This design was run with modified .lib files in place of the original ASAP7 PDK's. Gate delays, capacitances and power were changed (see the excerpt below), so these are not the results of the original ASAP7. The PDK's .lef, .gds and wire RC files are unchanged.

## src/rtl/sub_pkg.sv

```systemverilog
// Shared definitions for the serial subtractor.
//   sub_state_t : controller states (IDLE, BUSY, DONE)
//   clog2_min1  : ceil(log2(n)) clamped to at least 1, used to size counters
package sub_pkg;

  typedef enum logic [1:0] {
    IDLE,
    BUSY,
    DONE
  } sub_state_t;

  function automatic int unsigned clog2_min1(input int unsigned n);
    int unsigned w;
    w = 0;
    while ((64'd1 << w) < 64'(n)) w++;
    return (w == 0) ? 1 : w;
  endfunction

endpackage

```

## src/rtl/digit_subtractor.sv

```systemverilog
// Combinational DIGIT-bit ripple-borrow subtractor: d = x - y - bi.
// Ports:
//   x, y : DIGIT-bit minuend / subtrahend digits
//   bi   : borrow in
//   d    : DIGIT-bit difference digit
//   bo   : borrow out of the most significant cell
module digit_subtractor #(
  parameter int unsigned DIGIT = 2
) (
  input  logic [DIGIT-1:0] x,
  input  logic [DIGIT-1:0] y,
  input  logic             bi,
  output logic [DIGIT-1:0] d,
  output logic             bo
);

  // Chain of full-subtractor cells, LSB first.
  always_comb begin : chain
    logic brw;
    brw = bi;
    d   = '0;
    for (int unsigned i = 0; i < DIGIT; i++) begin
      d[i] = x[i] ^ y[i] ^ brw;
      brw  = (~x[i] & y[i]) | (~(x[i] ^ y[i]) & brw);
    end
    bo = brw;
  end

endmodule

```

## src/rtl/serial_subtractor.sv

```systemverilog
// Multi-cycle subtractor computing a - b - bin, DIGIT bits per clock,
// LSB digit first, with the borrow registered between digits.
// Ports:
//   clk, rst : clock, synchronous active-high reset
//   start    : request, honoured only in IDLE or DONE
//   a, b     : WIDTH-bit operands, captured on an accepted start
//   bin      : borrow in, captured on an accepted start
//   busy     : digits being processed
//   done     : one-cycle pulse, result valid
//   diff     : WIDTH-bit result, held until the next operation completes
//   bout     : unsigned borrow out (a < b + bin)
//   ovf      : two's-complement overflow of a - b - bin
module serial_subtractor
  import sub_pkg::*;
#(
  parameter int unsigned WIDTH = 8,
  parameter int unsigned DIGIT = 2
) (
  input  logic             clk,
  input  logic             rst,
  input  logic             start,
  input  logic [WIDTH-1:0] a,
  input  logic [WIDTH-1:0] b,
  input  logic             bin,
  output logic             busy,
  output logic             done,
  output logic [WIDTH-1:0] diff,
  output logic             bout,
  output logic             ovf
);

  localparam int unsigned K  = WIDTH / DIGIT;
  localparam int unsigned CW = clog2_min1(K);

  sub_state_t       state_q, state_d;
  logic [CW-1:0]    count_q;
  logic [WIDTH-1:0] a_sh, b_sh;
  logic [WIDTH-1:0] res_q, res_next;
  logic             borrow_q;
  logic             a_msb, b_msb;
  logic [DIGIT-1:0] dig_d;
  logic             dig_bo;
  logic             accept;
  logic             last;

  // Operands are shifted right each digit, so the active digit is always
  // in the low DIGIT bits.
  digit_subtractor #(
    .DIGIT(DIGIT)
  ) u_digit (
    .x (a_sh[DIGIT-1:0]),
    .y (b_sh[DIGIT-1:0]),
    .bi(borrow_q),
    .d (dig_d),
    .bo(dig_bo)
  );

  always_comb begin
    accept   = start && ((state_q == IDLE) || (state_q == DONE));
    last     = (count_q == CW'(K - 1));
    res_next = res_q;
    res_next[count_q * DIGIT +: DIGIT] = dig_d;
  end

  always_comb begin
    state_d = state_q;
    case (state_q)
      IDLE:    if (start) state_d = BUSY;
      BUSY:    if (last) state_d = DONE;
      DONE:    state_d = start ? BUSY : IDLE;
      default: state_d = IDLE;
    endcase
    busy = (state_q == BUSY);
    done = (state_q == DONE);
  end

  always_ff @(posedge clk) begin
    if (rst) state_q <= IDLE;
    else     state_q <= state_d;
  end

  always_ff @(posedge clk) begin
    if (rst) begin
      count_q  <= '0;
      a_sh     <= '0;
      b_sh     <= '0;
      res_q    <= '0;
      borrow_q <= 1'b0;
      a_msb    <= 1'b0;
      b_msb    <= 1'b0;
      diff     <= '0;
      bout     <= 1'b0;
      ovf      <= 1'b0;
    end else if (accept) begin
      count_q  <= '0;
      a_sh     <= a;
      b_sh     <= b;
      res_q    <= '0;
      borrow_q <= bin;
      a_msb    <= a[WIDTH-1];
      b_msb    <= b[WIDTH-1];
    end else if (state_q == BUSY) begin
      count_q  <= count_q + CW'(1);
      a_sh     <= a_sh >> DIGIT;
      b_sh     <= b_sh >> DIGIT;
      res_q    <= res_next;
      borrow_q <= dig_bo;
      // Outputs are published only once the final digit is in.
      if (last) begin
        diff <= res_next;
        bout <= dig_bo;
        ovf  <= (a_msb != b_msb) && (res_next[WIDTH-1] != a_msb);
      end
    end
  end

endmodule

```

## config.mk

```make
export PLATFORM = asap7
export DESIGN_NAME = serial_subtractor
export DESIGN_NICKNAME = d
export VERILOG_FILES = /design/src/rtl/sub_pkg.sv /design/src/rtl/digit_subtractor.sv /design/src/rtl/serial_subtractor.sv
export SDC_FILE = /design/constraint.sdc
export NUM_CORES = 1
export LEC_CHECK = 0
export BUFFER_PORTS_ARGS = -buffer_cell BUFx2_ASAP7_75t_R
export CAP_MARGIN = 20
export CELL_PAD_IN_SITES_DETAIL_PLACEMENT = 1
export CELL_PAD_IN_SITES_GLOBAL_PLACEMENT = 2
export CORE_ASPECT_RATIO = 0.8
export CORE_MARGIN = 1
export CORE_UTILIZATION = 36
export CORNER = TC
export DETAILED_ROUTE_END_ITERATION = 8
export GPL_TIMING_DRIVEN = 1
export MAX_ROUTING_LAYER = M5
export PLACE_DENSITY_LB_ADDON = 0.05
export SETUP_SLACK_MARGIN = 50.0
export SLEW_MARGIN = 30
export SYNTH_ARGS = -nofsm -noshare
export SYNTH_HDL_FRONTEND = slang
export SYNTH_SLANG_ARGS = --single-unit
export TC_NLDM_LIB_FILES = /design/modified/asap7sc7p5t_AO_RVT_TT_nldm_211120.lib /design/modified/asap7sc7p5t_INVBUF_RVT_TT_nldm_220122.lib /design/modified/asap7sc7p5t_OA_RVT_TT_nldm_211120.lib /design/modified/asap7sc7p5t_SIMPLE_RVT_TT_nldm_211120.lib /design/modified/asap7sc7p5t_SEQ_RVT_TT_nldm_220123.lib
export TNS_END_PERCENT = 5
```

## constraint.sdc

```tcl
# times in ps, capacitances in fF
create_clock -name clk -period 320 [get_ports clk]
set_input_delay 80 -clock clk [delete_from_list [all_inputs] [get_ports clk]]
set_output_delay 80 -clock clk [all_outputs]
set_load 0.5 [all_outputs]
```

## asap7_excerpts/config.mk

```make
# From asap7/config.mk (excerpt)
# The design's config.mk overrides what is set with ?=.
export DONT_USE_CELLS          = *x1p*_ASAP7* *xp*_ASAP7*
export DONT_USE_CELLS          += SDF* ICG*
export IO_PLACER_H             ?= M4
export IO_PLACER_V             ?= M5
export MIN_ROUTING_LAYER       ?= M2
export MIN_CLK_ROUTING_LAYER   ?= M4
export MAX_ROUTING_LAYER       ?= M7
```

## asap7_excerpts/tech.lef

```lef
# From asap7/lef/asap7_tech_1x_201209.lef (excerpt)
LAYER M2
  TYPE ROUTING ;
  DIRECTION HORIZONTAL ;
  WIDTH 0.018 ;
  PITCH 0.045 0.036 ;
END M2
LAYER M3
  TYPE ROUTING ;
  DIRECTION VERTICAL ;
  PITCH 0.036 ;
  WIDTH 0.018 ;
END M3
LAYER M4
  TYPE ROUTING ;
  DIRECTION HORIZONTAL ;
  PITCH 0.048 ;
  WIDTH 0.024 ;
END M4
LAYER M5
  TYPE ROUTING ;
  DIRECTION VERTICAL ;
  PITCH 0.048 ;
  WIDTH 0.024 ;
END M5
LAYER M6
  TYPE ROUTING ;
  DIRECTION HORIZONTAL ;
  PITCH 0.064 ;
  WIDTH 0.032 ;
END M6
LAYER M7
  TYPE ROUTING ;
  DIRECTION VERTICAL ;
  PITCH 0.064 ;
  WIDTH 0.032 ;
  TYPE ROUTING ;
  DIRECTION VERTICAL ;
END M7
# From asap7/lef/asap7sc7p5t_28_R_1x_220121a.lef (excerpt)
SITE asap7sc7p5t
  CLASS CORE ;
  SIZE 0.054 BY 0.270 ;
END asap7sc7p5t
```

## asap7_excerpts/setRC.tcl

```tcl
# From asap7/setRC.tcl (excerpt)
# kohm/um and fF/um, for estimates until the routed wires are extracted.
set_layer_rc -layer M2 -resistance 4.62311E-02 -capacitance 1.84542E-01
set_layer_rc -layer M3 -resistance 3.63251E-02 -capacitance 1.53955E-01
set_layer_rc -layer M4 -resistance 2.03083E-02 -capacitance 1.89434E-01
set_layer_rc -layer M5 -resistance 1.93005E-02 -capacitance 1.71593E-01
set_layer_rc -layer M6 -resistance 1.18619E-02 -capacitance 1.76146E-01
set_layer_rc -layer M7 -resistance 1.25311E-02 -capacitance 1.47030E-01
set_wire_rc -signal -resistance 3.23151E-02 -capacitance 1.73323E-01
set_wire_rc -clock -resistance 5.13971E-02 -capacitance 1.44549E-01
```

## asap7_excerpts/modified/cells.lib

```liberty
/* Modified .lib (not the original ASAP7 values) */
/* An excerpt, not the whole library; the values are the modified ones that the flow read. It holds,
   for a selection of cell families, the type with the most total area after synthesis (run 1). Some
   cells of the worst setup path after synthesis (run 1) are included. Some of that path's arcs have
   their delay table, with only the index points near the path's slews and loads. Of an arc's
   conditions, only those that set its delay on the path are kept. The other tables are samples, cut
   to their first index points. Units and nominal conditions, the same in each file, are given once.
   Everything else is left out. */
/* /design/modified/asap7sc7p5t_AO_RVT_TT_nldm_211120.lib (modified) */
library (asap7sc7p5t_AO_RVT_TT_nldm_211120) {
  delay_model : table_lookup;
  capacitive_load_unit (1,ff);
  leakage_power_unit : "1pW";
  time_unit : "1ps";
  voltage_unit : "1V";
  input_threshold_pct_fall : 50;
  input_threshold_pct_rise : 50;
  nom_voltage : 0.7;
  output_threshold_pct_fall : 50;
  output_threshold_pct_rise : 50;
  slew_lower_threshold_pct_fall : 10;
  slew_lower_threshold_pct_rise : 10;
  slew_upper_threshold_pct_fall : 90;
  slew_upper_threshold_pct_rise : 90;
  lu_table_template (delay_template_7x7_x1) {
    variable_1 : input_net_transition;
    variable_2 : total_output_net_capacitance;
  }
  cell (AO32x1_ASAP7_75t_R) {
    area : 0.11664;
    leakage_power () {
      value : 286.665;
    }
    pin (Y) {
      direction : output;
      function : "(A1 * A2 * A3) + (B1 * B2)";
      max_capacitance : 46.08;
    }
    pin (A1) {
      direction : input;
      capacitance : 0.653119;
    }
    pin (A2) {
      direction : input;
      capacitance : 0.541934;
    }
    pin (A3) {
      direction : input;
      capacitance : 0.604925;
    }
    pin (B1) {
      direction : input;
      capacitance : 0.575966;
    }
    pin (B2) {
      direction : input;
      capacitance : 0.521473;
    }
  }
  cell (AOI211x1_ASAP7_75t_R) {
    area : 0.17496;
    pin (Y) {
      direction : output;
      function : "(!A1 * !B * !C) + (!A2 * !B * !C)";
      max_capacitance : 46.08;
      timing () {
        related_pin : "B";
        timing_sense : negative_unate;
        timing_type : combinational;
        when : "(!A1 * A2 * !C)";
        cell_rise (delay_template_7x7_x1) {
          index_1 ("10, 20");
          index_2 ("0.72, 1.44");
          values ( \
            "8.23902, 10.715", \
            "9.68188, 12.1855" \
          );
        }
      }
    }
    pin (A1) {
      direction : input;
      capacitance : 1.06776;
    }
    pin (A2) {
      direction : input;
      capacitance : 1.17658;
    }
    pin (B) {
      direction : input;
      capacitance : 1.14487;
    }
    pin (C) {
      direction : input;
      capacitance : 1.25345;
    }
  }
}
/* /design/modified/asap7sc7p5t_INVBUF_RVT_TT_nldm_220122.lib (modified) */
library (asap7sc7p5t_INVBUF_RVT_TT_nldm_211120) {
  lu_table_template (delay_template_7x7_x1) {
    variable_1 : input_net_transition;
    variable_2 : total_output_net_capacitance;
  }
  cell (BUFx2_ASAP7_75t_R) {
    area : 0.0729;
    leakage_power () {
      value : 160.983;
    }
    pin (Y) {
      direction : output;
      function : "A";
      max_capacitance : 92.16;
      timing () {
        related_pin : "A";
        timing_sense : positive_unate;
        timing_type : combinational;
        cell_rise (delay_template_7x7_x1) {
          index_1 ("5, 10");
          index_2 ("1.44, 2.88, 5.76");
          values ( \
            "11.826, 14.1413, 18.3136", \
            "13.0674, 15.3341, 19.5828" \
          );
        }
      }
    }
    pin (A) {
      direction : input;
      capacitance : 0.699905;
    }
  }
  cell (INVx1_ASAP7_75t_R) {
    area : 0.04374;
    leakage_power () {
      value : 61.3906;
    }
    pin (Y) {
      direction : output;
      function : "!A";
      max_capacitance : 46.08;
      timing () {
        related_pin : "A";
        timing_sense : negative_unate;
        timing_type : combinational;
        cell_fall (delay_template_7x7_x1) {
          index_1 ("10, 20, 40, 80");
          index_2 ("0.72, 1.44, 2.88");
          values ( \
            "6.71033, 8.83885, 12.908", \
            "8.79231, 11.6356, 16.0095", \
            "11.544, 15.5057, 21.3874", \
            "15.101, 20.6346, 28.881" \
          );
        }
      }
    }
    pin (A) {
      direction : input;
      capacitance : 0.843102;
    }
  }
}
/* /design/modified/asap7sc7p5t_OA_RVT_TT_nldm_211120.lib (modified) */
library (asap7sc7p5t_OA_RVT_TT_nldm_211120) {
  lu_table_template (delay_template_7x7_x1) {
    variable_1 : input_net_transition;
    variable_2 : total_output_net_capacitance;
  }
  power_lut_template (power_template_7x7_x1) {
    variable_1 : input_transition_time;
    variable_2 : total_output_net_capacitance;
  }
  cell (OA211x2_ASAP7_75t_R) {
    area : 0.11664;
    pin (Y) {
      direction : output;
      function : "(A1 * B * C) + (A2 * B * C)";
      max_capacitance : 92.16;
      timing () {
        related_pin : "B";
        timing_sense : positive_unate;
        timing_type : combinational;
        when : "(A1 * A2 * C)";
        cell_fall (delay_template_7x7_x1) {
          index_1 ("10, 20");
          index_2 ("1.44, 2.88");
          values ( \
            "40.1506, 44.5571", \
            "43.748, 48.1333" \
          );
        }
      }
    }
    pin (A1) {
      direction : input;
      capacitance : 0.566187;
    }
    pin (A2) {
      direction : input;
      capacitance : 0.599613;
    }
    pin (B) {
      direction : input;
      capacitance : 0.456822;
    }
    pin (C) {
      direction : input;
      capacitance : 0.469167;
    }
  }
  cell (OA21x2_ASAP7_75t_R) {
    area : 0.10206;
    leakage_power () {
      value : 293.406;
    }
    pin (Y) {
      direction : output;
      function : "(A1 * B) + (A2 * B)";
      max_capacitance : 92.16;
      internal_power () {
        related_pin : "B";
        when : "(!A1 * A2)";
        rise_power (power_template_7x7_x1) {
          index_1 ("5, 10, 20");
          index_2 ("1.44, 2.88");
          values ( \
            "0.229987, 0.241101", \
            "0.225084, 0.235863", \
            "0.219543, 0.224533" \
          );
        }
      }
    }
    pin (A1) {
      direction : input;
      capacitance : 0.643433;
    }
    pin (A2) {
      direction : input;
      capacitance : 0.678474;
    }
    pin (B) {
      direction : input;
      capacitance : 0.664279;
    }
  }
}
/* /design/modified/asap7sc7p5t_SIMPLE_RVT_TT_nldm_211120.lib (modified) */
library (asap7sc7p5t_SIMPLE_RVT_TT_nldm_211120) {
  lu_table_template (delay_template_7x7_x1) {
    variable_1 : input_net_transition;
    variable_2 : total_output_net_capacitance;
  }
  power_lut_template (power_template_7x7_x1) {
    variable_1 : input_transition_time;
    variable_2 : total_output_net_capacitance;
  }
  cell (AND2x2_ASAP7_75t_R) {
    area : 0.08748;
    leakage_power () {
      value : 277.104;
    }
    pin (Y) {
      direction : output;
      function : "(A * B)";
      max_capacitance : 92.16;
      timing () {
        related_pin : "A";
        timing_sense : positive_unate;
        timing_type : combinational;
        cell_rise (delay_template_7x7_x1) {
          index_1 ("5, 10");
          index_2 ("1.44, 2.88");
          values ( \
            "14.7162, 17.4298", \
            "15.6335, 18.339" \
          );
        }
      }
    }
    pin (A) {
      direction : input;
      capacitance : 0.633157;
    }
    pin (B) {
      direction : input;
      capacitance : 0.689482;
    }
  }
  cell (FAx1_ASAP7_75t_R) {
    area : 0.20412;
    leakage_power () {
      value : 299.186;
    }
    pin (CON) {
      direction : output;
      function : "(!A * !B) + (!A * !CI) + (!B * !CI)";
      max_capacitance : 46.08;
    }
    pin (SN) {
      direction : output;
      function : "(A * B * !CI) + (A * !B * CI) + (!A * B * CI) + (!A * !B * !CI)";
      max_capacitance : 46.08;
      timing () {
        related_pin : "CI";
        timing_sense : positive_unate;
        timing_type : combinational;
        when : "(!A * B)";
        cell_fall (delay_template_7x7_x1) {
          index_1 ("10, 20, 40");
          index_2 ("2.88, 5.76");
          values ( \
            "61.6227, 103.691", \
            "64.1543, 106.111", \
            "69.008, 110.824" \
          );
        }
      }
    }
    pin (A) {
      direction : input;
      capacitance : 2.5212;
    }
    pin (B) {
      direction : input;
      capacitance : 2.75546;
    }
    pin (CI) {
      direction : input;
      capacitance : 2.06235;
    }
  }
  cell (NAND2x1_ASAP7_75t_R) {
    area : 0.08748;
    leakage_power () {
      value : 187.033;
    }
    pin (Y) {
      direction : output;
      function : "(!A) + (!B)";
      max_capacitance : 46.08;
      timing () {
        related_pin : "A";
        timing_sense : negative_unate;
        timing_type : combinational;
        cell_rise (delay_template_7x7_x1) {
          index_1 ("5, 10");
          index_2 ("0.72, 1.44, 2.88");
          values ( \
            "6.95266, 8.93867, 12.8123", \
            "8.10197, 10.1532, 14.0139" \
          );
        }
      }
      internal_power () {
        related_pin : "B";
        rise_power (power_template_7x7_x1) {
          index_1 ("5, 10");
          index_2 ("0.72, 1.44, 2.88");
          values ( \
            "0.201651, 0.209672, 0.216169", \
            "0.193718, 0.200002, 0.207272" \
          );
        }
      }
    }
    pin (A) {
      direction : input;
      capacitance : 1.19812;
    }
    pin (B) {
      direction : input;
      capacitance : 1.1983;
    }
  }
  cell (NOR2x1_ASAP7_75t_R) {
    area : 0.08748;
    leakage_power () {
      value : 100.117;
    }
    pin (Y) {
      direction : output;
      function : "(!A * !B)";
      max_capacitance : 46.08;
      timing () {
        related_pin : "A";
        timing_sense : negative_unate;
        timing_type : combinational;
        cell_rise (delay_template_7x7_x1) {
          index_1 ("5, 10, 20");
          index_2 ("0.72, 1.44, 2.88");
          values ( \
            "7.50189, 9.76969, 14.2373", \
            "8.71725, 11.003, 15.4938", \
            "10.6469, 13.1903, 17.7052" \
          );
        }
      }
    }
    pin (A) {
      direction : input;
      capacitance : 1.3218;
    }
    pin (B) {
      direction : input;
      capacitance : 1.34268;
    }
  }
  cell (OR3x1_ASAP7_75t_R) {
    area : 0.08748;
    leakage_power () {
      value : 236.1;
    }
    pin (Y) {
      direction : output;
      function : "(A) + (B) + (C)";
      max_capacitance : 46.08;
      timing () {
        related_pin : "C";
        timing_sense : positive_unate;
        timing_type : combinational;
        cell_fall (delay_template_7x7_x1) {
          index_1 ("20, 40, 80");
          index_2 ("0.72, 1.44");
          values ( \
            "34.5904, 38.5773", \
            "38.6839, 42.7101", \
            "44.5454, 48.7427" \
          );
        }
      }
    }
    pin (A) {
      direction : input;
      capacitance : 0.774877;
    }
    pin (B) {
      direction : input;
      capacitance : 0.724511;
    }
    pin (C) {
      direction : input;
      capacitance : 0.724886;
    }
  }
}
/* /design/modified/asap7sc7p5t_SEQ_RVT_TT_nldm_220123.lib (modified) */
library (asap7sc7p5t_SEQ_RVT_TT_nldm_220123) {
  lu_table_template (delay_template_7x7) {
    variable_1 : input_net_transition;
    variable_2 : total_output_net_capacitance;
  }
  power_lut_template (passive_power_template_7x1) {
    variable_1 : input_transition_time;
  }
  cell (DFFHQNx1_ASAP7_75t_R) {
    area : 0.2916;
    leakage_power () {
      value : 294.063;
    }
    pin (QN) {
      direction : output;
      function : "IQN";
      max_capacitance : 46.08;
      timing () {
        related_pin : "CLK";
        timing_sense : non_unate;
        timing_type : rising_edge;
        cell_rise (delay_template_7x7) {
          index_1 ("5, 10, 20");
          index_2 ("1.44, 2.88, 5.76");
          values ( \
            "32.6079, 37.6078, 45.9916", \
            "33.6985, 38.6995, 47.0822", \
            "35.7521, 40.7526, 49.1359" \
          );
        }
      }
    }
    pin (CLK) {
      direction : input;
      capacitance : 0.574431;
      internal_power () {
        when : "(!D * !QN)";
        fall_power (passive_power_template_7x1) {
          index_1 ("5, 10");
          values ( \
            "0.900924, 0.895536" \
          );
        }
      }
    }
    pin (D) {
      direction : input;
      capacitance : 0.676175;
    }
    ff (IQN,IQNN) {
      clocked_on : "CLK";
      next_state : "!D";
    }
  }
}
```

Results with the modified .lib:
==> The excerpt's cells in the synthesized netlist (run 1) <==
{ "synth_cell_usage": {"columns": ["lib_cell", "count", "area_um2"], "rows": [
  ["DFFHQNx1", 39, 11.372],
  ["NAND2x1", 27, 2.362],
  ["OA21x2", 17, 1.735],
  ["OA211x2", 14, 1.633],
  ["NOR2x1", 18, 1.575],
  ["AO32x1", 13, 1.516],
  ["AND2x2", 12, 1.050],
  ["INVx1", 24, 1.050],
  ["BUFx2", 7, 0.510],
  ["FAx1", 2, 0.408],
  ["OR3x1", 3, 0.262],
  ["AOI211x1", 1, 0.175],
  ["types not in the excerpt (9)", 22, 2.041],
  ["total", 199, 25.690]
]} }

==> Worst setup path after synthesis (run 1), arc by arc <==
Ideal clock, no wire load.
{ "synth_path_start": {"path_type": "register to register", "launch_clk_at_ps": 0.0} }
{ "synth_arcs": {"columns": ["lib_cell", "pins", "edges", "in_slew_ps", "load_cap_fF", "cell_delay_ps", "out_arrival_ps"], "rows": [
  ["DFFHQNx1", "CLK to QN", "rise to rise", 0.0, 2.12, 33.9, 33.9],
  ["INVx1", "A to Y", "rise to fall", 19.3, 2.76, 15.4, 49.3],
  ["FAx1", "B to CON", "fall to rise", 19.2, 0.84, 20.2, 69.5],
  ["INVx1", "A to Y", "rise to fall", 29.3, 2.06, 15.6, 85.1],
  ["FAx1", "CI to SN", "fall to fall", 17.8, 4.44, 86.4, 171.5],
  ["OR3x1", "C to Y", "fall to fall", 70.7, 0.45, 41.6, 213.1],
  ["OA211x2", "B to Y", "fall to fall", 12.5, 1.14, 40.1, 253.3],
  ["AOI211x1", "B to Y", "fall to rise", 15.9, 0.68, 8.9, 262.2]
]} }
{ "synth_path_end": {"arrival_ps": 262.2, "required_time_ps": 307.3, "slack_ps": 45.1} }

Results with the modified .lib:
==> metrics.log, run 1 <==
INFO  metric timing.slew.headroom = 72.7%
INFO  metric seqCellArea = 11.4 um^2
INFO  metric min_from = ovf$_SDFFE_PP0P_
INFO  metric final_cell_count_no_fill = 282
INFO  metric max_freq = 3810 MHz
INFO  metric post_route_clock_period_utilization = 82.1%
INFO  metric ys_async_sr_fraction = 0%
INFO  metric clock_latency_on_the_worst_skew_pair = 38 ps
INFO  metric gp_congestion = 0.563
INFO  metric synth_ff_type = DFFHQNx1
INFO  metric syn_nets = between 200 and 250
INFO  metric boundary_pins = 32
INFO  metric htree_num_levels = 2
INFO  metric m4WireLength = 26 um
INFO  metric ys_ff_latch = 39
INFO  metric cp-end-kind = output port
INFO  metric drive_gt1_share = 41.2%
INFO  metric status = complete, no violations
INFO  metric critPathKind = flop to output port
INFO  metric detail-route-antenna-nets = 0
INFO  metric number_of_antenna_cells_inserted = 0
INFO  metric clockRootBuffer = BUFx2
INFO  metric dpl_worst_slack = 14.1 ps
INFO  metric fin_util = 42.8%
INFO  metric critPathArrivalTime = around 180 ps
INFO  metric drc_violations_left = 0
INFO  metric p_per_area = approximately 13000 mW/mm^2
INFO  metric synthesis.area_per_instance = 0.129 um^2
INFO  metric synthDominantCellAreaShare = between 40% and 50%
INFO  metric area_growth = 14.0%
INFO  metric maxCapViolations = 0
INFO  metric timing.hold.worst_path_depth = 1
INFO  metric wl_cell = 1.88 um
INFO  metric start_util = 37.5%
INFO  metric r2r.worst_path.cells = 8
INFO  metric detail_route.iter0.violations = 66
INFO  metric dr_wl_m3 = 226 um
INFO  metric timing.final.crit_period = 263 ps
INFO  metric cts_tree = built
INFO  metric critical_path_peak_fanout = 13
INFO  metric port_buffers = 31
INFO  metric dp.final_hpwl = 372 um
INFO  metric synth_largest_area_cell = DFFHQNx1
INFO  metric tightest_slew = 87.4 ps
INFO  metric critical_register_to_register_path_endpoint = ovf$_SDFFE_PP0P_
INFO  metric hold_path.class = flop to flop
INFO  metric clock_sinks = 39
INFO  metric netlist_area = 25.7 um^2
INFO  metric multi_input_comb_area = between 10 and 15 um^2
INFO  metric irDropWorstVdd = 0.00289 V
INFO  metric fillers = 450
INFO  metric chipHeight = 9.56 um
INFO  metric postSynthCellCount = 199
INFO  metric setup_violations_final = 0
INFO  metric postLayoutSetupSlackWorst = 57.3 ps
INFO  metric ys.warnings.count = 1
INFO  metric rsz0062_at_grt = false
INFO  metric final_net_count = 251
INFO  metric hold_end = ovf$_SDFFE_PP0P_
INFO  metric placed_cells_incl_taps = 275
INFO  metric total_gr_overflow = 0
INFO  metric cts_buffers = 5
INFO  metric fp.dieW = 11.4 um
INFO  metric finalInstanceArea = 29.3 um^2
INFO  metric critical_path.cell_chain = INVx3 > NAND2x2 > INVx4 > BUFx2
INFO  metric worstReg2RegStart = b_sh[0]$_SDFFE_PP0P_
INFO  metric design.core.area = 68.5 um^2
INFO  metric netlist-cell-type-count = 21
INFO  metric via_count = 1753
INFO  metric critical_path.startpoint_type = flop
INFO  metric cellLeakagePower = 38.8 nW
INFO  metric post-synth-top-count-cell = DFFHQNx1
INFO  metric setup-tns-final = 0 ps
INFO  metric critical-path-slowest-cell = DFFHQNx2
INFO  metric grt_pass1_vias = 1718
INFO  metric timing.final.hold_violations = 0
INFO  metric synth_top_cells_by_area = DFFHQNx1 44%, NAND2x1 9.2%, OA21x2 6.8%
INFO  metric critical_path.max_stage_delay = 52 ps
INFO  metric route.detailed.vias_per_inst = 6.22
INFO  metric final_wl = 530 um
INFO  metric post_synth_most_frequent_cells = 39 x DFFHQNx1, 27 x NAND2x1, 24 x INVx1
INFO  metric final_max_slew_viol_count = 0
INFO  metric maximum_number_of_pins_on_one_net_before_global_route_repair = 26
INFO  metric groute.usage.overall = between 8 and 9%
INFO  metric reg2reg_setup_slack = about 70 ps
INFO  metric rows = 27
INFO  metric design.die.area = 109 um^2
INFO  metric cts_buffer_depth = 2
INFO  metric required = roughly 240 ps
INFO  metric clkTransAtPathRegs = 27 ps
INFO  metric synth-seq-area-share = 44.3%
INFO  metric m2_length = roughly 260 um
INFO  metric drt_pass1_iterations = 2
INFO  metric detailed_place.area = between 20 and 30 um^2
INFO  metric grt_first_pass_wirelength = 851 um
INFO  metric finalClockSkew = 4.20 ps
## routing by layer
metal  GRT usage [%]  up-vias  share of wire (%)
M3              11.1       69                 43
M2              15.0      947                 48
M7                 -        -                  0
M6                 -        0                  0
M1                 -      711                  -
M4              2.06       26                4.9
M5              2.09        0                4.0
## logic make-up after synthesis
logic type	after synthesis	synth area share, %
AOI/OAI and AO/OA	51	21.7
and+or+nand+nor	66	23.0
buffers and inverters	41	9.42
adders and majority gates	2	1.59
DFF	39	44.3
## report_power, final
part	internal [mW]	switching, mW
Sequential	0.240	0.00701
Clock	0.0318	0.0511
Combinational	0.0302	0.0307
Total	0.302	0.0888
## worst max-delay path by stage
| stage | start | endpoint | slack [ps] | cells past startpoint |
|---|---|---|---|---|
| 2_1_floorplan | b_sh[0]$_SDFFE_PP0P_ | ovf$_SDFFE_PP0P_ | 45 | 7 |
| 3_3_place_gp | b_sh[0]$_SDFFE_PP0P_ | ovf$_SDFFE_PP0P_ | 16 | 7 |
| 3_5_place_dp | b_sh[0]$_SDFFE_PP0P_ | ovf$_SDFFE_PP0P_ | 14 | 7 |
| 4_1_cts | state_q[0]$_SDFFE_PP0P_ | busy | 39 | 4 |
| 5_1_grt | state_q[0]$_SDFFE_PP0P_ | busy | 52 | 4 |
| 6_report | state_q[0]$_SDFFE_PP0P_ | busy | 57 | 4 |
## layout make-up
| type | count | share of cell area (%) |
|---|---|---|
| clock buffer | 6 | 1.49 |
| sequential | 39 | 38.9 |
| tap | 54 | 5.38 |
| timing repair buffer | 34 | 8.61 |
| inverter | 30 | 5.03 |
| multi-input combinational | 119 | 40.6 |
## flip-flops by register name, indices dropped and copies added (netlist names)
register and count:
a_msb 1, ovf 1, count_q 2, state_q 2
bout 1, diff 8, b_msb 1, a_sh 8
borrow_q 1, b_sh 8, res_q 6
## cell usage in the layout, fill, tap and decap left out, types with 2 or more instances in the layout
cell type and count:
OA21x2 17, OR3x1 3, BUFx3 3, BUFx2 37
INVx1 24, INVx3 3, NAND2x1 27, NOR2x1 18
OA211x2 14, AND2x2 12, DFFHQNx1 38, AO21x1 6
FAx1 2, INVx2 2, AND3x1 2, AO32x1 13
OR4x2 2
## stage by stage
stage          power (mW)  hold WS, ps
6_report            0.391         37.8
3_5_place_dp        0.315         37.8
5_1_grt             0.399         39.4
4_1_cts             0.392         37.7
3_3_place_gp        0.314         38.0
2_1_floorplan       0.305         35.3
## critical path, delay by kind of cell, from the launching register on
family	cells	cell delay, ps
buffers and inverters	3	65
DFF	1	52
and+or+nand+nor	1	23
## what timing repair did
item | 4_1_cts | 5_1_grt
resized for setup | 0 | 3
setup buffers | 1 | 0
pin swaps | 1 | 0
gates cloned | 0 | 0
hold buffers | 0 | 0
endpoints found under the setup margin | 3 | 1
No activity file was read; power rests on OpenSTA's default activity.
==> run 2: changes to the inputs <==
==> constraint.sdc (replaced) <==
# times in ps, capacitances in fF
create_clock -name clk -period 267 [get_ports clk]
set_input_delay 66.75 -clock clk [delete_from_list [all_inputs] [get_ports clk]]
set_output_delay 66.75 -clock clk [all_outputs]
set_load 0.5 [all_outputs]
Results with the modified .lib:
==> metrics.log, run 2 (synthesized netlist as in run 1, its figures left out) <==
INFO  metric status = complete, no violations
INFO  metric required = 297 ps (+57 ps)
INFO  metric final_cell_count_no_fill = 289 (+2.5%)
INFO  metric grt_first_pass_wirelength = 828 um (-2.7%)
INFO  metric area_growth = 17.3%
INFO  metric hold_buffers = 0 (unchanged)
INFO  metric maxCapViolations = 0 (unchanged)
INFO  metric largestRegisters = a_sh: 8 flops, b_sh: 8 flops, diff: 8 flops
INFO  metric chipHeight = 9.56 um (unchanged)
INFO  metric r2r.worst_path.cells = 8 (unchanged)
INFO  metric p_per_area = 17500 mW/mm^2 (+31%)
INFO  metric setup_violations_final = 0 (unchanged)
INFO  metric cellLeakagePower = 40.2 nW (+3.6%)
INFO  metric min_from = ovf$_SDFFE_PP0P_
INFO  metric timing.hold.worst_path_depth = 1 (unchanged)
INFO  metric clock_latency_on_the_worst_skew_pair = 40 ps (about the same)
INFO  metric htree_num_levels = 2 (unchanged)
INFO  metric dp.final_hpwl = 373 um (+0.35%)
INFO  metric port_buffers = 31 (unchanged)
INFO  metric final_max_slew_viol_count = 0 (unchanged)
INFO  metric gp_congestion = 0.553 (-1.7%)
INFO  metric critical_path.cell_chain = INVx2 > FAx1 > INVx1 > FAx1 > BUFx3 > OR3x1 > OA211x2 > AOI211x1
INFO  metric post_route_clock_period_utilization = 89.5%
INFO  metric fillers = 448 (-0.44%)
INFO  metric total_gr_overflow = 0 (unchanged)
INFO  metric drc_violations_left = 0 (unchanged)
INFO  metric drt_pass1_iterations = 4 (+2)
INFO  metric finalClockSkew = 4.21 ps (+0.00519 ps)
INFO  metric tightest_slew = 82.9 ps (-4.47 ps)
INFO  metric groute.usage.overall = 7.81% (-0.24 points)
INFO  metric clkTransAtPathRegs = 31 ps (+4 ps)
INFO  metric placed_cells_incl_taps = 278 (+1.1%)
INFO  metric critPathKind = flop to flop
INFO  metric detailed_place.area = 29.0 um^2 (+0.91%)
INFO  metric worstReg2RegStart = borrow_q$_SDFFE_PP0P_
INFO  metric detail-route-antenna-nets = 0 (unchanged)
INFO  metric wl_cell = 1.81 um (-3.7%)
INFO  metric rows = 27 (unchanged)
INFO  metric total_power_draw = 528 uW (+35%)
INFO  metric critical_path.max_stage_delay = 44 ps (-8 ps)
INFO  metric cp_common_cell = FAx1
INFO  metric cts_buffer_depth = 2 (unchanged)
INFO  metric path_delay_family = adder cells
INFO  metric drive_gt1_share = 44.3% (+3.0 points)
INFO  metric irDropWorstVdd = 0.00420 V (+45%)
INFO  metric final_wl = 523 um (-1.3%)
INFO  metric hold_path.class = flop to flop
INFO  metric design.core.area = 68.5 um^2 (unchanged)
INFO  metric rsz0062_at_grt = true
INFO  metric cp_num_buf_inv = 3 (unchanged)
INFO  metric commonest_non_fill_non_tap_cells_in_the_layout = 37 x DFFHQNx1, 37 x BUFx2, 27 x NAND2x1
INFO  metric hold_end = ovf$_SDFFE_PP0P_
INFO  metric max_freq = 4190 MHz
INFO  metric grt_pass1_vias = 1746 (+1.6%)
INFO  metric clock_sinks = 39 (unchanged)
INFO  metric cts_buffers = 5 (unchanged)
INFO  metric finalInstanceArea = 30.1 um^2 (+2.8%)
INFO  metric number_of_antenna_cells_inserted = 0 (unchanged)
INFO  metric route.detailed.vias_per_inst = 6.14 (-1.2%)
INFO  metric boundary_pins = 32 (unchanged)
INFO  metric reg2reg_setup_slack = 28 ps (-42 ps)
INFO  metric critical_path.startpoint_type = flop
INFO  metric timing.final.crit_period = 239 ps
INFO  metric worstSetupPathDepth = 8 (+4)
INFO  metric maximum_number_of_pins_on_one_net_before_global_route_repair = 25 (-3.8%)
INFO  metric cts_tree = built
INFO  metric clockRootBuffer = BUFx2
INFO  metric detail_route.iter0.violations = 41 (-38%)
INFO  metric timing.slew.headroom = 74.1% (+1.4 points)
INFO  metric timing.final.hold_violations = 0 (unchanged)
INFO  metric final_net_count = 256 (+2.0%)
INFO  metric cp-end-kind = flop
INFO  metric critical_register_to_register_path_endpoint = ovf$_SDFFE_PP0P_
INFO  metric critical_path_peak_fanout = 2 (-11)
INFO  metric start_util = 37.5% (unchanged)
INFO  metric via_count = 1775 (+1.3%)
INFO  metric fp.dieW = 11.4 um (unchanged)
INFO  metric critPathArrivalTime = 269 ps (+86 ps)
INFO  metric design.die.area = 109 um^2 (unchanged)
INFO  metric critical-path-slowest-cell = FAx1
==> run 2: worst max-delay path by stage <==
| stage | from | end |
|---|---|---|
| 2_1_floorplan | b_sh[0]$_SDFFE_PP0P_ | ovf$_SDFFE_PP0P_ |
| 3_3_place_gp | b_sh[0]$_SDFFE_PP0P_ | ovf$_SDFFE_PP0P_ |
| 3_5_place_dp | b_sh[0]$_SDFFE_PP0P_ | ovf$_SDFFE_PP0P_ |
| 4_1_cts | borrow_q$_SDFFE_PP0P_ | ovf$_SDFFE_PP0P_ |
| 5_1_grt | borrow_q$_SDFFE_PP0P_ | ovf$_SDFFE_PP0P_ |
| 6_report | borrow_q$_SDFFE_PP0P_ | ovf$_SDFFE_PP0P_ |
==> run 2: where the power goes <==
| group | internal (mW) | switching, mW |
|---|---|---|
| registers | 0.287 | 0.00856 |
| clock network | 0.0806 | 0.0710 |
| logic | 0.0432 | 0.0377 |
==> run 2: repair_timing <==
item	in CTS	in global routing
gates cloned	0	0
setup buffers	3	0
pin swaps	4	1
gates resized for setup	3	1
endpoints found under the setup margin	4	4
==> run 2: layer usage <==
layer  routed length [um]  GRT usage, %  share of wire, %  vias to the layer above
M2                    253          15.1                48                      952
M3                    219          10.4                42                       75
M4                     30          1.95               5.7                       25
M1                      -             -                 -                      723
M6                      0             -                 0                        0
M5                     19          1.97               3.6                        0
M7                      0             -                 0                        -
==> run 2: cell type report <==
| cell class | instances | area, um^2 | area share [%] |
|---|---|---|---|
| repair buffers | 39 | 2.96 | 9.83 |
| multi-input cells | 119 | 11.9 | 39.5 |
| clock inverters | 1 | 0.0583 | 0.194 |
| well taps | 54 | 1.57 | 5.23 |
| flip-flops and latches | 39 | 11.4 | 37.9 |
| clock buffers | 7 | 0.758 | 2.52 |
| inverters | 30 | 1.47 | 4.89 |
==> run 2: per-stage QoR <==
| stage | hold WS, ps | setup WS (ps) | setup TNS, ps | util, % |
|---|---|---|---|---|
| finish | 36.9 | 28.1 | 0 | 44.0 |
| global route | 38.7 | 18.2 | 0 | 44.0 |
| CTS | 37.4 | 23.5 | 0 | 44.0 |
| detailed placement | 37.5 | 25.4 | 0 | 42.3 |
| global placement | 38.1 | 27.3 | 0 | 42.3 |
| floorplan | 35.3 | -7.94 | -7.94 | - |
==> run 3: changes to the inputs <==
--- a/config.mk
+++ b/config.mk
@@ -5,15 +5,15 @@
 export SDC_FILE = /design/constraint.sdc
 export NUM_CORES = 1
 export LEC_CHECK = 0
-export BUFFER_PORTS_ARGS = -buffer_cell BUFx2_ASAP7_75t_R
 export CAP_MARGIN = 20
 export CELL_PAD_IN_SITES_DETAIL_PLACEMENT = 1
 export CELL_PAD_IN_SITES_GLOBAL_PLACEMENT = 2
 export CORE_ASPECT_RATIO = 0.8
 export CORE_MARGIN = 1
-export CORE_UTILIZATION = 36
+export CORE_UTILIZATION = 40
 export CORNER = TC
 export DETAILED_ROUTE_END_ITERATION = 8
+export DONT_BUFFER_PORTS = 1
 export GPL_TIMING_DRIVEN = 1
 export MAX_ROUTING_LAYER = M5
 export PLACE_DENSITY_LB_ADDON = 0.05
Results with the modified .lib:
==> metrics.log, run 3 (synthesized netlist as in run 1, its figures left out) <==
INFO  metric groute.usage.overall = 8.12% (+0.31 points)
INFO  metric cp-end-kind = flop
INFO  metric tightest_slew = 85.5 ps (+2.60 ps)
INFO  metric design.core.area = 62.5 um^2 (-8.7%)
INFO  metric chipHeight = 9.17 um (-4.1%)
INFO  metric port_buffers = 0 (-100%)
INFO  metric drc_violations_left = 0 (unchanged)
INFO  metric max_freq = 4140 MHz (-1.0%)
INFO  metric critPathArrivalTime = 273 ps (+4 ps)
INFO  metric rows = 26 (-3.7%)
INFO  metric route.detailed.vias_per_inst = 6.45 (+5.0%)
INFO  metric finalClockSkew = 4.07 ps (-0.137 ps)
INFO  metric total_gr_overflow = 0 (unchanged)
INFO  metric cp_common_cell = FAx1
INFO  metric clock_latency_on_the_worst_skew_pair = 40 ps (about the same)
INFO  metric grt_first_pass_wirelength = 793 um (-4.2%)
INFO  metric clkTransAtPathRegs = 32 ps (about the same)
INFO  metric design.die.area = 100 um^2 (-8.1%)
INFO  metric seqCellArea = 11.4 um^2 (unchanged)
INFO  metric setup-tns-final = 0 ps (unchanged)
INFO  metric part_of_the_total_power_dissipated_in_the_clock_network = 34.0% (+5.3 points)
INFO  metric cellLeakagePower = 37.3 nW (-7.2%)
INFO  metric gr_m3_demand_resource = 9.90% (-0.48 points)
INFO  metric setup_violations_final = 0 (unchanged)
INFO  metric critical_path.cell_chain = INVx2 > FAx1 > INVx1 > FAx1 > BUFx3 > OR3x1 > OA211x2 > AOI211x1
INFO  metric postLayoutSetupSlackWorst = 25.7 ps (-2.46 ps)
INFO  metric status = complete, no violations
INFO  metric critical-path-slowest-cell = FAx1
INFO  metric fp.dieW = 11.0 um (-4.2%)
INFO  metric irDropWorstVdd = 0.00482 V (+15%)
INFO  metric dp.final_hpwl = 337 um (-9.6%)
INFO  metric p_per_area = 19900 mW/mm^2 (+14%)
INFO  metric use_m4 = 2.55% (+0.60 points)
INFO  metric clock_sinks = 39 (unchanged)
INFO  metric critical_path_peak_fanout = 2 (unchanged)
INFO  metric critical_path.startpoint_type = flop
INFO  metric final_net_count = 224 (-13%)
INFO  metric sequentialPowerShare = 53.0% (-3.0 points)
INFO  metric post_route_clock_period_utilization = 90.4% (+0.92 points)
INFO  metric commonest_non_fill_non_tap_cells_in_the_layout = 37 x DFFHQNx1, 27 x NAND2x1, 22 x INVx1
INFO  metric maxCapViolations = 0 (unchanged)
INFO  metric boundary_pins = 32 (unchanged)
INFO  metric start_util = 41.1% (+3.6 points)
INFO  metric clockRootBuffer = BUFx2
INFO  metric cts_tree = built
INFO  metric largestRegisters = a_sh: 8 flops, b_sh: 8 flops, diff: 8 flops
INFO  metric multi_input_comb_area = 11.9 um^2 (unchanged)
INFO  metric wl_cell = 1.93 um (+6.4%)
INFO  metric via_count = 1644 (-7.4%)
INFO  metric hold_buffers = 0 (unchanged)
INFO  metric required = 298 ps (+2 ps)
INFO  metric fillers = 410 (-8.5%)
INFO  metric timing.final.hold_violations = 0 (unchanged)
INFO  metric combinationalPowerShare = 13.0% (-2.3 points)
INFO  metric grt_pass1_vias = 1582 (-9.4%)
INFO  metric final_max_slew_viol_count = 0 (unchanged)
INFO  metric number_of_antenna_cells_inserted = 0 (unchanged)
INFO  metric final_wl = 491 um (-6.1%)
INFO  metric maximum_number_of_pins_on_one_net_before_global_route_repair = 26 (+4.0%)
INFO  metric critical_path.max_stage_delay = 44 ps (about the same)
INFO  metric total_power_draw = 558 uW (+5.6%)
INFO  metric area_growth = 8.91%
INFO  metric dpl_worst_slack = -41.1 ps (-66.5 ps)
INFO  metric cellInternalPower = 440 uW (+7.0%)
INFO  metric cts_buffers = 5 (unchanged)
INFO  metric drive_gt1_share = 35.5% (-8.8 points)
INFO  metric critPathKind = flop to flop
INFO  metric final_common_cell = DFFHQNx1
INFO  metric timing.final.crit_period = 241 ps (+2.46 ps)
INFO  metric htree_num_levels = 2 (unchanged)
INFO  metric gp_congestion = 0.561 (+1.4%)
INFO  metric rsz0062_at_grt = true
INFO  metric power.switching_fraction = 21.2% (-1.0 points)
INFO  metric hold_path.class = input pin to flop
INFO  metric cts_buffer_depth = 2 (unchanged)
INFO  metric p_switching = 118 uW (+0.64%)
INFO  metric global_route.usage.m2 = 15.9% (+0.76 points)
INFO  metric detail_route.iter0.violations = 70 (+71%)
INFO  metric timing.slew.headroom = 73.3% (-0.81 points)
INFO  metric detail-route-antenna-nets = 0 (unchanged)
INFO  metric drt_pass1_iterations = 4 (unchanged)
INFO  metric gr-max-usage-layer = M2
[run 3: changes by cell type in the layout (fill, tap and decap cells not counted)]
cell     change
INVx2        -1
INVx3        +1
BUFx16f      +1
BUFx3        -1
BUFx2       -32
[run 3: stage by stage]
stage / utilization, % / std cells / instance area, um^2 / hold WS, ps
after detailed placement: 42.5 / 244 / 26.6 / 36.6
final: 44.7 / 255 / 28.0 / 19.8
after global placement: 42.5 / 244 / 26.6 / 37.6
after floorplan: - / 199 / 25.7 / 35.3
after global routing: 44.7 / 255 / 28.0 / 16.7
after CTS: 44.7 / 255 / 28.0 / 18.1
[run 3: worst paths after layout]
| check | from | end | slack, ps | cells after the start |
|---|---|---|---|---|
| min reg2reg | ovf$_SDFFE_PP0P_ | ovf$_SDFFE_PP0P_ | 36 | 1 |
| min | rst | ovf$_SDFFE_PP0P_ | 20 | 1 |
| max reg2reg | borrow_q$_SDFFE_PP0P_ | ovf$_SDFFE_PP0P_ | 26 | 8 |
| max | borrow_q$_SDFFE_PP0P_ | ovf$_SDFFE_PP0P_ | 26 | 8 |
[run 3: area by class of cell]
class	count	share of cell area, %
clock inverters	1	0.208
repair buffers	7	2.19
inverters	30	5.32
flip-flops and latches	39	40.8
clock buffers	7	3.60
well taps	52	5.42
multi-input cells	119	42.5
[run 3: power groups by stage]
stage	Clock [mW]	Combinational (mW)	Sequential, mW
detailed placement	0	0.0631	0.307
finish	0.190	0.0724	0.295
global placement	0	0.0627	0.307
floorplan	0	0.0595	0.306
global route	0.197	0.0759	0.296
CTS	0.192	0.0731	0.295
[run 3: metal layers]
layer | wire length, um | up-vias
M1 | - | 659
M2 | 230 | 892
M3 | 197 | 68
M4 | 37 | 25
M5 | 26 | 0
M6 | 0 | 0
M7 | 0 | -
[run 3: worst max-delay path: cells and delay by family (launching register included)]
family / cells / cell delay (ps)
compound gates: 2 / 52
fa+ha+maj: 2 / 63
buf+inv: 3 / 45
flops: 1 / 42
simple gates: 1 / 29
[run 3: what timing repair did]
item | in CTS | in global routing
setup endpoints to repair | 8 | 7
resized for setup | 5 | 0
pin swaps | 4 | 1
setup buffers | 3 | 0
hold endpoints to repair | 0 | 0
